File: config.mk
export PLATFORM = asap7
export DESIGN_NAME = bmp_stream_loader
export DESIGN_NICKNAME = d
export VERILOG_FILES = /design/src/rtl/bmp_stream_loader.sv
export SDC_FILE = /design/constraint.sdc
export NUM_CORES = 1
export LEC_CHECK = 0
export ABC_CLOCK_PERIOD_IN_PS = 451
export BUFFER_PORTS_ARGS = -buffer_cell BUFx2_ASAP7_75t_R
export CELL_PAD_IN_SITES_DETAIL_PLACEMENT = 1
export CELL_PAD_IN_SITES_GLOBAL_PLACEMENT = 2
export CORE_ASPECT_RATIO = 1.5
export CORE_MARGIN = 1
export CORE_UTILIZATION = 42
export CORNER = BC
export CTS_CLUSTER_SIZE = 24
export DETAILED_ROUTE_END_ITERATION = 7
export PLACE_DENSITY = 0.9
export SLEW_MARGIN = 20
export SYNTH_ARGS = -nofsm -noshare
export SYNTH_HDL_FRONTEND = slang
export SYNTH_SLANG_ARGS = --single-unit
File: constraint.sdc
# times in ps, capacitances in fF
create_clock -name clk -period 451 [get_ports clk]
set_clock_uncertainty 5 [all_clocks]
set_input_delay 112.75 -clock clk [delete_from_list [all_inputs] [get_ports clk]]
set_output_delay 112.75 -clock clk [all_outputs]
set_load 3 [all_outputs]
File: src/rtl/bmp_stream_loader.sv
// BMP byte-stream parser: decodes and validates the file header, then writes
// RGB888 pixels (24/32 bpp, bottom-up or top-down) to a framebuffer port.
module bmp_stream_loader #(
    parameter int H_MAX      = 640,
    parameter int V_MAX      = 480,
    parameter int ADDR_WIDTH = 19,
    parameter int DIM_WIDTH  = 12
) (
    input  logic                  clk,
    input  logic                  rst,
    input  logic                  start,
    input  logic                  in_valid,
    input  logic [7:0]            in_byte,
    output logic                  fb_we,
    output logic [ADDR_WIDTH-1:0] fb_addr,
    output logic [23:0]           fb_data,
    output logic [DIM_WIDTH-1:0]  img_width,
    output logic [DIM_WIDTH-1:0]  img_height,
    output logic                  busy,
    output logic                  done,
    output logic                  error,
    output logic [3:0]            err_code,
    output logic [3:0]            status
);

    localparam int CNT_W = $clog2(H_MAX * 4 + 1);
    localparam int ROW_W = $clog2(V_MAX + 1);

    localparam logic [2:0] S_IDLE   = 3'd0;
    localparam logic [2:0] S_HEADER = 3'd1;
    localparam logic [2:0] S_SEEK   = 3'd2;
    localparam logic [2:0] S_PIXELS = 3'd3;
    localparam logic [2:0] S_DONE   = 3'd4;
    localparam logic [2:0] S_ERR    = 3'd5;

    localparam logic signed [31:0] H_MAX_S = H_MAX;
    localparam logic [31:0]        V_MAX_U = V_MAX;
    localparam logic [ADDR_WIDTH-1:0] H_STEP = ADDR_WIDTH'(H_MAX);

    logic [2:0]             state;
    logic [31:0]            bcnt;
    logic [7:0]             magic_lo;
    logic [31:0]            offset;
    logic signed [31:0]     width_raw;
    logic signed [31:0]     height_raw;
    logic [15:0]            bpp;
    logic [31:0]            compression;

    logic                   is32;
    logic                   top_down;
    logic [CNT_W-1:0]       last_col;
    logic [ROW_W-1:0]       last_row;
    logic [CNT_W-1:0]       pad_len;

    logic [1:0]             byte_sel;
    logic [7:0]             b_byte;
    logic [7:0]             g_byte;
    logic [CNT_W-1:0]       col;
    logic [ROW_W-1:0]       row;
    logic                   in_pad;
    logic [CNT_W-1:0]       pad_cnt;
    logic [ADDR_WIDTH-1:0]  row_base;

    logic                   consume;
    logic [1:0]             lane;
    logic [31:0]            abs_h;
    logic                   size_bad;
    logic [3:0]             chk_code;
    logic                   in_pixels;
    logic                   px_last_byte;
    logic                   row_end;

    // Header fields at 10, 18, 22 and 30 all start on a byte offset of 2 mod 4.
    assign lane    = bcnt[1:0] - 2'd2;
    assign consume = in_valid && (state == S_HEADER || state == S_SEEK || state == S_PIXELS);
    assign abs_h   = height_raw[31] ? $unsigned(-height_raw) : $unsigned(height_raw);

    assign size_bad = (width_raw < 32'sd1) || (width_raw > H_MAX_S) ||
                      (abs_h == 32'd0) || (abs_h > V_MAX_U);

    // NOTE: every signal driven here gets a value on every path, so no latch is inferred.
    always_comb begin
        chk_code = 4'd0;
        if ((bpp != 16'd24 && bpp != 16'd32) || compression != 32'd0)
            chk_code = 4'd2;
        else if (size_bad)
            chk_code = 4'd3;
        else if (offset < 32'd54)
            chk_code = 4'd4;
    end

    assign in_pixels    = consume && (state == S_PIXELS);
    assign px_last_byte = !in_pad && (is32 ? (byte_sel == 2'd3) : (byte_sel == 2'd2));
    assign row_end      = (in_pixels && px_last_byte && col == last_col && pad_len == '0) ||
                          (in_pixels && in_pad && pad_cnt == CNT_W'(1));

    // NOTE: state registers use non-blocking assignments so all updates see pre-edge values.
    always_ff @(posedge clk) begin
        if (rst || start) begin
            state       <= (start && !rst) ? S_HEADER : S_IDLE;
            bcnt        <= '0;
            magic_lo    <= '0;
            offset      <= '0;
            width_raw   <= '0;
            height_raw  <= '0;
            bpp         <= '0;
            compression <= '0;
            is32        <= 1'b0;
            top_down    <= 1'b0;
            last_col    <= '0;
            last_row    <= '0;
            pad_len     <= '0;
            byte_sel    <= '0;
            b_byte      <= '0;
            g_byte      <= '0;
            col         <= '0;
            row         <= '0;
            in_pad      <= 1'b0;
            pad_cnt     <= '0;
            row_base    <= '0;
            fb_we       <= 1'b0;
            fb_addr     <= '0;
            fb_data     <= '0;
            img_width   <= '0;
            img_height  <= '0;
            err_code    <= '0;
        end else begin
            fb_we <= 1'b0;
            if (consume)
                bcnt <= bcnt + 32'd1;

            case (state)
                S_HEADER: if (consume) begin
                    if (bcnt == 32'd0)
                        magic_lo <= in_byte;
                    if (bcnt == 32'd1 && {magic_lo, in_byte} != 16'h424D) begin
                        state    <= S_ERR;
                        err_code <= 4'd1;
                    end
                    if (bcnt >= 32'd10 && bcnt <= 32'd13)
                        offset[{lane, 3'b000} +: 8] <= in_byte;
                    if (bcnt >= 32'd18 && bcnt <= 32'd21)
                        width_raw[{lane, 3'b000} +: 8] <= in_byte;
                    if (bcnt >= 32'd22 && bcnt <= 32'd25)
                        height_raw[{lane, 3'b000} +: 8] <= in_byte;
                    if (bcnt >= 32'd28 && bcnt <= 32'd29)
                        bpp[{bcnt[0], 3'b000} +: 8] <= in_byte;
                    if (bcnt >= 32'd30 && bcnt <= 32'd33)
                        compression[{lane, 3'b000} +: 8] <= in_byte;

                    if (bcnt == 32'd53) begin
                        img_width  <= DIM_WIDTH'(width_raw);
                        img_height <= DIM_WIDTH'(abs_h);
                        is32       <= (bpp == 16'd32);
                        top_down   <= height_raw[31];
                        last_col   <= CNT_W'(width_raw - 32'sd1);
                        last_row   <= ROW_W'(abs_h - 32'd1);
                        // 24 bpp rows carry width mod 4 pad bytes; 32 bpp rows never pad.
                        pad_len    <= (bpp == 16'd32) ? '0 : CNT_W'(width_raw[1:0]);
                        row_base   <= height_raw[31] ? '0
                                      : ADDR_WIDTH'((abs_h - 32'd1) * 32'(H_MAX));
                        if (chk_code != 4'd0) begin
                            state    <= S_ERR;
                            err_code <= chk_code;
                        end else if (offset == 32'd54) begin
                            state <= S_PIXELS;
                        end else begin
                            state <= S_SEEK;
                        end
                    end
                end

                S_SEEK: if (consume && bcnt == offset - 32'd1)
                    state <= S_PIXELS;

                S_PIXELS: if (consume) begin
                    if (in_pad) begin
                        if (pad_cnt == CNT_W'(1))
                            in_pad <= 1'b0;
                        else
                            pad_cnt <= pad_cnt - CNT_W'(1);
                    end else begin
                        case (byte_sel)
                            2'd0: b_byte <= in_byte;
                            2'd1: g_byte <= in_byte;
                            2'd2: begin
                                fb_we   <= 1'b1;
                                fb_addr <= row_base + ADDR_WIDTH'(col);
                                fb_data <= {in_byte, g_byte, b_byte};
                            end
                            default: ;
                        endcase
                        byte_sel <= px_last_byte ? 2'd0 : byte_sel + 2'd1;
                        if (px_last_byte) begin
                            if (col == last_col) begin
                                col <= '0;
                                if (pad_len != '0) begin
                                    in_pad  <= 1'b1;
                                    pad_cnt <= pad_len;
                                end
                            end else begin
                                col <= col + CNT_W'(1);
                            end
                        end
                    end

                    if (row_end) begin
                        if (row == last_row) begin
                            state <= S_DONE;
                        end else begin
                            row      <= row + ROW_W'(1);
                            row_base <= top_down ? row_base + H_STEP : row_base - H_STEP;
                        end
                    end
                end

                default: ;
            endcase
        end
    end

    always_comb begin
        case (state)
            S_HEADER: status = 4'd1;
            S_SEEK:   status = 4'd2;
            S_PIXELS: status = 4'd3;
            S_DONE:   status = 4'd4;
            S_ERR:    status = 4'hE;
            default:  status = 4'd0;
        endcase
    end

    assign busy  = (state == S_HEADER) || (state == S_SEEK) || (state == S_PIXELS);
    assign done  = (state == S_DONE);
    assign error = (state == S_ERR);

endmodule

After elaboration in Yosys (flattened, before gate mapping)
Cells that the tools add are included.
- input bits: 12
- bits in registers: 365
- output and inout bits: 79
- word-level logic and storage cells: 202
- bitwise logic cells: 4
- equality and inequality tests: 31
- add/sub/neg operators: 15
- $lt $le $gt $ge: 14
- shift-type cells: 4
- multiplexer cells: 48
- reductions and logical operators: 58
- multipliers: 1
- operators with widths (cell ; number):
    $mux 19 ; 7
    $bwmux 32 ; 4
    $ge 32x5->1 const B ; 4
    $le 32x5->1 const B ; 3
    $mux 12 ; 6
    $eq 32x6->1 const B ; 2
    $logic_not 32->1 ; 2
    $sub 32x1->32 const B ; 2
    $pmux 19 s2 ; 1
    $mux 3 ; 12
    $add 32x1->32 const B ; 1
    $eq 32x1->1 const B ; 1
    $eq 32x32->1 ; 1
    $ge 32x4->1 const B ; 1
    $gt 32x11->1 const B ; 1
    $gt 32x9->1 const B ; 1
    $le 32x4->1 const B ; 1
    $le 32x6->1 const B ; 1
    $lt 32x2->1 const B ; 1
    $lt 32x6->1 const B ; 1
    $mul 32x3->12 const B ; 1
    $mux 32 ; 1
    $neg 32->32 ; 1
    $reduce_bool 32->1 ; 1
    other kinds (51) ; 118

Longest topological paths before layout
Gate-level depths: netlist of run 1.
- depth after elaboration: 13
- depth in mapped cells: 16
- mapped depth without buffers: 13

Worst setup path before layout of run 1
No wires, ideal clock.
- kind: reg2reg
- start point: register height_raw[31]
- end point: register row_base[16]
- library setup time: 15.2 ps
- arrival: 359.8 ps
- data required time: 430.8 ps
- slack: 71.0 ps
- path buffers: 4
- period minus slack after synthesis: 380.0 ps
- stages on the path, launching flop included: 17
- cells stage by stage: DFFHQNx1 BUFx2 BUFx2 BUFx2 BUFx2 OR3x1 AO21x1 AO21x1 FAx1 INVx1 AO221x1 AO32x1 OA31x2 OR3x1 NAND3x1 AND3x1 OA211x2
- longest elaborated chain between the ends: 7
- ends and longest elaborated chain (item ; line ; source):
    start: declaration ; 45 ; logic signed [31:0] height_raw;
    start signal: indexed assignment ; 145 ; height_raw[{lane, 3'b000} +: 8] <= in_byte;
    $mux 32 ; 76 ; assign abs_h = height_raw[31] ? $unsigned(-height_raw) : $unsigned(height_raw);
    $sub 32x1->32 ; 161 ; : ADDR_WIDTH'((abs_h - 32'd1) * 32'(H_MAX));
    $mul 32x3->12 ; 161 ;
    $mux 19 (*) ; 160 ; row_base <= height_raw[31] ? '0
    $mux 19 (*) ; 151 ; if (bcnt == 32'd53) begin
    $mux 19 (*) ; 133 ; S_HEADER: if (consume) begin
    $pmux 19 s2 (*) ; 132 ; case (state)
    end signal: assignment ; 160 ;
    end signal: assignment ; 212 ; row_base <= top_down ? row_base + H_STEP : row_base - H_STEP;
    end: declaration ; 62 ; logic [ADDR_WIDTH-1:0] row_base;
Every way passes the cells marked *; elsewhere a longest branch is shown, timed or not. The select of a mux whose other input is x is not followed.
A chain may end at the register's enable or synchronous reset.

Worst setup path after layout of run 1
- start point: register height_raw[3]
- end point: register row_base[16]
- longest elaborated chain between the ends: 8
- ends and longest elaborated chain (item ; line):
    $neg 32->32 ; 76
    $mux 32 (*) ; 76
    $sub 32x1->32 (*) ; 161
    $mul 32x3->12 (*) ; 161
    $mux 19 (*) ; 160
    $mux 19 (*) ; 151
    $mux 19 (*) ; 133
    $pmux 19 s2 (*) ; 132
Marks and branches as above.

==> qor.csv, run 1 <==
metric;value;unit
crit_buf_inv;1;
min_from;fb_addr[9]$_SDFFE_PP0P_;
hold_path_class;flop to flop;
io_pins;91;
synth-seq-cells;348;
areaGrowthSynthToFinish;3.73;%
wl_m4;400;um
ys_types;50;
regArea;101;um^2
power.density;6890;nW/um^2
maxSlewHeadroom;0.418;
slowest_stage;DFFHQNx1;
clock.fmax;2630;MHz
fin_area;300;um^2
synth_nets;2233;
r2r_cells;13;
worst_setup_path_start_kind;flop;
fillers;4151;
die_x;23.4;um
gp_congestion;0.599;
outcome;finished clean;
path_class;flop to flop;
wl_m3;3.75;mm
synth_area;289;um^2
grt_max_degree;114;
hold_buffers;0;
setup_tns;0;ps
routed_wl;6.72;mm
portBuffers;90;
wl_m2;2.38;mm
critPathMaxFanout;11;
detail-route-antenna-nets;0;
p_leak;214;nW
insertion_delay;73;ps
holdPathEnd;fb_addr[9]$_SDFFE_PP0P_;
synth_warnings;1;
r2r_end;row_base[16]$_SDFFE_PP0P_;
endpoint_kind;flop;
yosysSeqAreaShare;0.351;
crit_required;508;ps
cts-buffers-inserted;19;
dp_hpwl;4.91;mm
whs;36.3;ps
overflow;0;
crit_top_cell;OR3x1;
cts_setup_buffers;0;
path_cells;AND4x1 -> OR3x1 -> NAND2x1 -> XNOR2x2 -> FAx1 -> INVx1 -> AO221x1 -> AO32x1 -> OA31x2 -> OR3x1 -> NAND3x1 -> AND3x1 -> OA211x2;
dp.cells;2405;
setup_viol;0;
initial_utilization;0.424;
drv_cap;0;
critPathMaxStageDelay;52;ps
synth_top_area_frac;0.351;
synth-main-ff-cell;DFFHQNx1;
final_common_cell;DFFHQNx1;
dpl_cell_area;292;um^2
final_cell_mix;348 x DFFHQNx1, 306 x NAND2x1, 263 x OA211x2;
grtUsageTotal;0.0982;
diodes;0;
final_cell_count_no_fill;2437;
post_drt_wl_per_cell;2.76;um
clkTransAtPathRegs;15;ps
post_cts_resize_count;0;
drv_slew;0;
htreeDepth;1;
hold_viol;0;
r2r_setup_slack;71;ps
drt-pass1-iter-count;3;
multi_input_area;168;um^2
worstReg2RegStart;height_raw[3]$_SDFFE_PP0P_;
hold_depth;1;
ir_worst_vdd;5430;uV
cts_tree;done;
syn_inst;2218;
num_vias;19998;
synthTopCellsByArea;DFFHQNx1 35%, OA211x2 11%, NAND2x1 9.3%;
nets;2205;
cts_sinks;348;
core-area;681;um^2
first_iter_violations;522;
rsz0062_at_grt;no;
finalCriticalPeriod;380;ps
synthArstFlopShare;0;
cpLargestDelayFamily;simple AND/OR/NAND/NOR gates;
worst_pin_slew;186;ps
dieArea;799;um^2
avgSynthCellArea;0.130;um^2
grt_pass1_wl;10.3;mm
die_y;34.1;um
timing.final.crit_share;0.843;
viasPerCell;8.21;
rows;118;
grt_pass1_vias;19218;
root_buffer;BUFx8;
arrival;437;ps
clk_path_buf_depth;3;
route.detailed.drc;0;
yosysTopAreaCell;DFFHQNx1;
drive_above_1_share;0.360;
==> through the flow <==
stage,setup WS (ps),power [W],utilization
6_report,70.6,0.00207,0.440
2_1_floorplan,71.0,0.00125,-
3_3_place_gp,55.7,0.00126,0.429
3_5_place_dp,53.6,0.00126,0.429
4_1_cts,72.2,0.00207,0.440
5_1_grt,59.6,0.00210,0.440
==> worst max path at each step <==
stage,from,cells after the start,slack (ps),to
final,height_raw[3]$_SDFFE_PP0P_,13,71,row_base[16]$_SDFFE_PP0P_
after global placement,in_valid,10,56,bcnt[29]$_SDFFE_PP0P_
after floorplan,height_raw[31]$_SDFFE_PP0P_,16,71,row_base[16]$_SDFFE_PP0P_
after detailed placement,in_valid,10,54,bcnt[29]$_SDFFE_PP0P_
after CTS,height_raw[3]$_SDFFE_PP0P_,13,72,row_base[16]$_SDFFE_PP0P_
after global routing,height_raw[3]$_SDFFE_PP0P_,13,60,row_base[16]$_SDFFE_PP0P_
==> cell families after synthesis <==
group | synth area share
AO/OA/AOI/OAI | 0.203
AND/OR/NAND/NOR | 0.278
buffers and inverters | 0.0686
adder cells (fa/ha/maj) | 0.00439
flip-flops | 0.351
XOR/XNOR | 0.0945
==> cells in the mapped netlist, drive strengths merged (9+ instances only) <==
| library cell | n |
|---|---|
| DFFHQN | 348 |
| NAND2 | 307 |
| OA211 | 263 |
| BUF | 170 |
| INV | 157 |
| AND3 | 105 |
| XNOR2 | 103 |
| AND2 | 102 |
| AO21 | 102 |
| OR3 | 81 |
| AND4 | 79 |
| XOR2 | 67 |
| NOR2 | 49 |
| AND5 | 48 |
| OA21 | 41 |
| OR2 | 32 |
| OAI21 | 28 |
| OR4 | 24 |
| AOI21 | 18 |
| AO221 | 12 |
| OR5 | 12 |
| NAND3 | 11 |
| AO32 | 9 |
==> layer usage <==
layer  share of wire  track usage
M2              0.35        0.201
M3              0.56        0.234
M4             0.060       0.0137
M5             0.029       0.0214
M6                 0            0
M7                 0            0
==> where the power goes <==
group | internal [W] | switching, W
sequential | 0.00116 | 0.00000137
combinational | 0.0000121 | 0.0000421
clock | 0.000421 | 0.000426
total | 0.00160 | 0.000469
==> sequential cells by signal (all words and copies together) (netlist names), 8 cells and up <==
name	count
magic_lo	8
height_raw	32
pad_cnt	12
bcnt	32
col	12
img_height	12
fb_addr	19
offset	32
b_byte	8
last_col	12
g_byte	8
row	9
fb_data	24
last_row	9
row_base	12
img_width	12
bpp	16
compression	32
width_raw	32
==> worst reg2reg max path, stage by stage, from the launching register on <==
cell and delay, ps:
DFFHQNx1 52, AND4x1 42, OR3x1 34, NAND2x1 20, XNOR2x2 31, FAx1 17, INVx1 18, AO221x1 25
AO32x1 24, OA31x2 26, OR3x1 27, NAND3x1 15, AND3x1 18, OA211x2 19
==> layout make-up <==
type	instances	share of cell area
Clock buffer	28	0.0226
Clock inverter	4	0.00156
Inverter	157	0.0231
Multi-Input combinational cell	1543	0.559
Sequential cell	348	0.339
Tap cell	236	0.0230
Timing Repair Buffer	121	0.0317
Note: power is estimated with default switching activity, not from simulation.
==> run 2: changes to the inputs <==
--- a/config.mk
+++ b/config.mk
@@ -5,7 +5,7 @@
 export SDC_FILE = /design/constraint.sdc
 export NUM_CORES = 1
 export LEC_CHECK = 0
-export ABC_CLOCK_PERIOD_IN_PS = 451
+export ABC_CLOCK_PERIOD_IN_PS = 381
 export BUFFER_PORTS_ARGS = -buffer_cell BUFx2_ASAP7_75t_R
 export CELL_PAD_IN_SITES_DETAIL_PLACEMENT = 1
 export CELL_PAD_IN_SITES_GLOBAL_PLACEMENT = 2
==> constraint.sdc (replaced) <==
# times in ps, capacitances in fF
create_clock -name clk -period 381 [get_ports clk]
set_clock_uncertainty 5 [all_clocks]
set_input_delay 95.25 -clock clk [delete_from_list [all_inputs] [get_ports clk]]
set_output_delay 95.25 -clock clk [all_outputs]
set_load 3 [all_outputs]
==> run 2 against run 1 <==
Effect of this change: critical path depth up 1; non-clock buffer count up 32; cell area up 1.2%; routed wire length up 1.2%; sequential share of layout area down 0.41 points; largest power group unchanged.
==> qor.csv, run 2 (synthesized netlist as in run 1, its figures left out) <==
metric;value;unit
wl_m2;2.41;mm
grt_max_degree;66;
clock.fmax;2710;MHz
first_iter_violations;621;
pwr-share-comb;0.027;
p_sw;0.000557;W
timing.final.crit_share;0.970;
grt_pass1_vias;18905;
power.density;8250;nW/um^2
hold_viol;0;
path_class;flop to flop;
grtUsageTotal;0.0987;
clkTransAtPathRegs;16;ps
arrival;425;ps
whs;30.2;ps
cts_tree;done;
outcome;finished clean;
hold_path_class;primary input to flop;
worst_setup_path_start_kind;flop;
cts-buffers-inserted;19;
crit_required;436;ps
overflow;0;
wl_m3;3.90;mm
path_cells;BUFx3 -> NAND2x1 -> AND2x2 -> XNOR2x2 -> XNOR2x2 -> FAx1 -> INVx1 -> AO221x1 -> AO32x1 -> OA31x2 -> OA21x2 -> OAI22x1 -> OA31x2 -> AO211x2;
dp_hpwl;5.00;mm
drt-pass1-iter-count;4;
p_leak;219;nW
post_cts_resize_count;0;
portBuffers;90;
critPathMaxStageDelay;40;ps
rows;118;
root_buffer;BUFx8;
grt_pass1_wl;10.3;mm
rsz0062_at_grt;no;
ir_worst_vdd;6670;uV
core-area;681;um^2
insertion_delay;74;ps
io_pins;91;
critPathMaxFanout;15;
switching_share;0.223;
areaGrowthSynthToFinish;4.99;%
post_drt_wl_per_cell;2.76;um
drive_above_1_share;0.368;
num_vias;20092;
setup_viol;0;
power_frac_seq;0.551;
finalCriticalPeriod;370;ps
final_cell_mix;348 x DFFHQNx1, 306 x NAND2x1, 263 x OA211x2;
detail-route-antenna-nets;0;
endpoint_kind;flop;
hold_buffers;0;
viasPerCell;8.15;
power_frac_clock;0.423;
gp_congestion;0.600;
wl_m4;375;um
setup_tns;0;ps
cts_sinks;348;
maxSlewHeadroom;0.615;
routed_wl;6.81;mm
worst_pin_slew;123;ps
top_layer;M5;
diodes;0;
drv_cap;0;
htreeDepth;1;
drv_slew;0;
clk_path_buf_depth;3;
cpLargestDelayFamily;compound AO/OA/AOI/OAI gates;
cts_setup_buffers;0;
p_int;0.00195;W
initial_utilization;0.424;
die_y;34.1;um
crit_buf_inv;2;
slowest_stage;DFFHQNx1;
route.detailed.drc;0;
final_common_cell;DFFHQNx1;
die_x;23.4;um
nets;2237;
dieArea;799;um^2
-- run 2: path summary, 6_finish.rpt --
path | to | slack, ps | depth (start not counted) | startpoint
min | state[0]$_DFFE_PP_ | 30 | 2 | rst
max reg2reg | row_base[18]$_SDFFE_PP0P_ | 11 | 14 | height_raw[0]$_SDFFE_PP0P_
min reg2reg | fb_addr[9]$_SDFFE_PP0P_ | 36 | 1 | fb_addr[9]$_SDFFE_PP0P_
max | row_base[18]$_SDFFE_PP0P_ | 11 | 14 | height_raw[0]$_SDFFE_PP0P_
-- run 2: final cells by class --
class	count	area [um^2]
Tap cell	236	6.88
Sequential cell	348	101
Clock buffer	27	7.38
Timing Repair Buffer	153	12.5
Fill cell	4141	378
Clock inverter	2	0.525
Multi-Input combinational cell	1543	168
Inverter	157	6.91
-- run 2: metrics by stage --
step | cells | power [W] | worst slack [ps] | cell area (um^2) | utilization
after floorplan | 2218 | 0.00148 | 1.01 | 289 | -
after global placement | 2437 | 0.00149 | 17.9 | 295 | 0.433
after detailed placement | 2437 | 0.00149 | 14.3 | 295 | 0.433
after CTS | 2466 | 0.00251 | 15.9 | 303 | 0.445
after global routing | 2466 | 0.00255 | 4.78 | 303 | 0.445
final | 2466 | 0.00250 | 11.3 | 303 | 0.445
-- run 2: power by group through the flow --
| stage | registers [W] | logic, W | clock network (W) |
|---|---|---|---|
| floorplan | 0.00143 | 0.0000510 | 0 |
| global placement | 0.00143 | 0.0000659 | 0 |
| detailed placement | 0.00143 | 0.0000666 | 0 |
| CTS | 0.00138 | 0.0000668 | 0.00106 |
| global route | 0.00138 | 0.0000697 | 0.00110 |
| finish | 0.00138 | 0.0000665 | 0.00106 |
-- run 2: metal layers --
| metal | global-route usage | up-vias |
|---|---|---|
| M7 | 0 | - |
| M6 | 0 | 0 |
| M5 | 0.0149 | 0 |
| M4 | 0.0108 | 106 |
| M3 | 0.242 | 743 |
| M2 | 0.202 | 11464 |
| M1 | - | 7779 |
==> run 3: changes to the inputs <==
--- a/config.mk
+++ b/config.mk
@@ -10,12 +10,11 @@
 export CELL_PAD_IN_SITES_DETAIL_PLACEMENT = 1
 export CELL_PAD_IN_SITES_GLOBAL_PLACEMENT = 2
 export CORE_ASPECT_RATIO = 1.5
-export CORE_MARGIN = 1
 export CORE_UTILIZATION = 42
 export CORNER = BC
-export CTS_CLUSTER_SIZE = 24
+export CTS_CLUSTER_SIZE = 28
 export DETAILED_ROUTE_END_ITERATION = 7
-export PLACE_DENSITY = 0.9
+export PLACE_DENSITY_LB_ADDON = 0.1
 export SLEW_MARGIN = 20
 export SYNTH_ARGS = -nofsm -noshare
 export SYNTH_HDL_FRONTEND = slang
==> run 3 against run 2 <==
Effect of this change: maximum frequency is 2.3% higher; critical path depth stayed put; via count stayed put; clock power hardly changed.
==> qor.csv, run 3 (synthesized netlist as in run 1, its figures left out) <==
metric;value;unit
outcome;finished clean;
initial_utilization;0.424;
detail-route-antenna-nets;0;
r2r_setup_slack;20;ps
dp_hpwl;5.39;mm
num_vias;20092;
maxSlewHeadroom;0.653;
drv_cap;0;
multi_input_area;168;um^2
critPathMaxFanout;14;
drv_slew;0;
arrival;418;ps
drive_above_1_share;0.372;
power_frac_seq;0.546;
power_frac_clock;0.426;
root_buffer;BUFx8;
switching_share;0.224;
core-area;681;um^2
cpLargestDelayFamily;simple AND/OR/NAND/NOR gates;
post_drt_wl_per_cell;2.94;um
viasPerCell;8.11;
hold_path_class;primary input to flop;
overflow;0;
insertion_delay;70;ps
diodes;0;
rsz0062_at_grt;no;
cts_setup_buffers;0;
timing.final.crit_share;0.949;
worst_setup_path_start_kind;flop;
hold_viol;0;
critPathMaxStageDelay;39;ps
io_pins;91;
cts_sinks;348;
final_cell_mix;348 x DFFHQNx1, 306 x NAND2x1, 263 x OA211x2;
setup_tns;0;ps
grt_max_degree;69;
crit_top_cell;XNOR2x2;
post_cts_resize_count;0;
fillers;4226;
finalCriticalPeriod;361;ps
ir_worst_vdd;7010;uV
first_iter_violations;439;
pwr-share-comb;0.028;
htreeDepth;1;
path_class;flop to flop;
regArea;101;um^2
power.density;8290;nW/um^2
areaGrowthSynthToFinish;5.29;%
p_sw;0.000565;W
crit_buf_inv;2;
worst_pin_slew;111;ps
hold_buffers;0;
clkTransAtPathRegs;15;ps
crit_required;437;ps
slowest_stage;DFFHQNx1;
dieArea;799;um^2
fin_area;304;um^2
route.detailed.drc;0;
dpl_cell_area;296;um^2
final_cell_count_no_fill;2478;
grt_pass1_wl;10.9;mm
nets;2245;
endpoint_kind;flop;
cts-buffers-inserted;19;
p_leak;220;nW
cts_tree;done;
clk_path_buf_depth;3;
portBuffers;90;
drt-pass1-iter-count;4;
dp.cells;2445;
routed_wl;7.29;mm
gp_congestion;0.574;
final_common_cell;DFFHQNx1;
die_x;23.4;um
rows;118;
p_int;0.00196;W
clock.fmax;2770;MHz
grt_pass1_vias;18733;
setup_viol;0;
grtUsageTotal;0.107;
path_cells;BUFx3 -> NAND2x1 -> AND2x2 -> XNOR2x2 -> XNOR2x2 -> FAx1 -> INVx1 -> AO221x1 -> AO32x1 -> OA31x2 -> OR3x1 -> NAND3x1 -> AND3x1 -> OA211x2;
die_y;34.1;um
==> run 3: cell types whose count changed in the layout (fill, tap and decap cells not counted) <==
cell	change
CKINVDCx11	-1
INVx8	-1
INVx5	+2
BUFx4f	+2
INVx3	+2
BUFx2	-1
BUFx6f	+1
INVx6	+1
BUFx3	+7
==> run 3: power groups by stage <==
stage | clock (W) | combinational [W] | sequential (W)
2_1_floorplan | 0 | 0.0000510 | 0.00143
3_3_place_gp | 0 | 0.0000705 | 0.00143
3_5_place_dp | 0 | 0.0000711 | 0.00143
4_1_cts | 0.00109 | 0.0000712 | 0.00138
5_1_grt | 0.00112 | 0.0000740 | 0.00138
6_report | 0.00107 | 0.0000703 | 0.00138
==> run 3: metal layers <==
layer / vias up / track usage / wire length, um
M2: 11591 / 0.222 / 2740
M3: 614 / 0.261 / 4160
M5: 0 / 0.0153 / 122
M4: 88 / 0.00997 / 266
M7: - / 0 / 0
M6: 0 / 0 / 0
M1: 7799 / - / -
==> run 3: final timing paths <==
check                                           startpoint                   endpoint  depth (start not counted)
worst max-delay path            height_raw[1]$_SDFFE_PP0P_  row_base[16]$_SDFFE_PP0P_                         14
worst max register to register  height_raw[1]$_SDFFE_PP0P_  row_base[16]$_SDFFE_PP0P_                         14
worst min register to register     fb_addr[9]$_SDFFE_PP0P_    fb_addr[9]$_SDFFE_PP0P_                          1
worst min-delay path                                   rst         state[0]$_DFFE_PP_                          2
==> run 3: through the flow <==
| step | hold WS (ps) | power, W | utilization | worst slack (ps) |
|---|---|---|---|---|
| after floorplan | 34.0 | 0.00148 | - | 1.01 |
| after global placement | 35.6 | 0.00150 | 0.435 | 20.5 |
| after detailed placement | 37.3 | 0.00150 | 0.435 | 16.3 |
| after CTS | 31.5 | 0.00254 | 0.446 | 22.2 |
| after global routing | 32.3 | 0.00257 | 0.446 | 9.99 |
| final | 36.5 | 0.00252 | 0.446 | 19.6 |
==> run 3: area by class of cell <==
class / count / area share
clock buffer: 28 / 0.0248
clock inverter: 5 / 0.00153
inverter: 157 / 0.0227
multi-input combinational: 1543 / 0.551
sequential: 348 / 0.334
tap: 236 / 0.0226
timing repair buffer: 161 / 0.0435
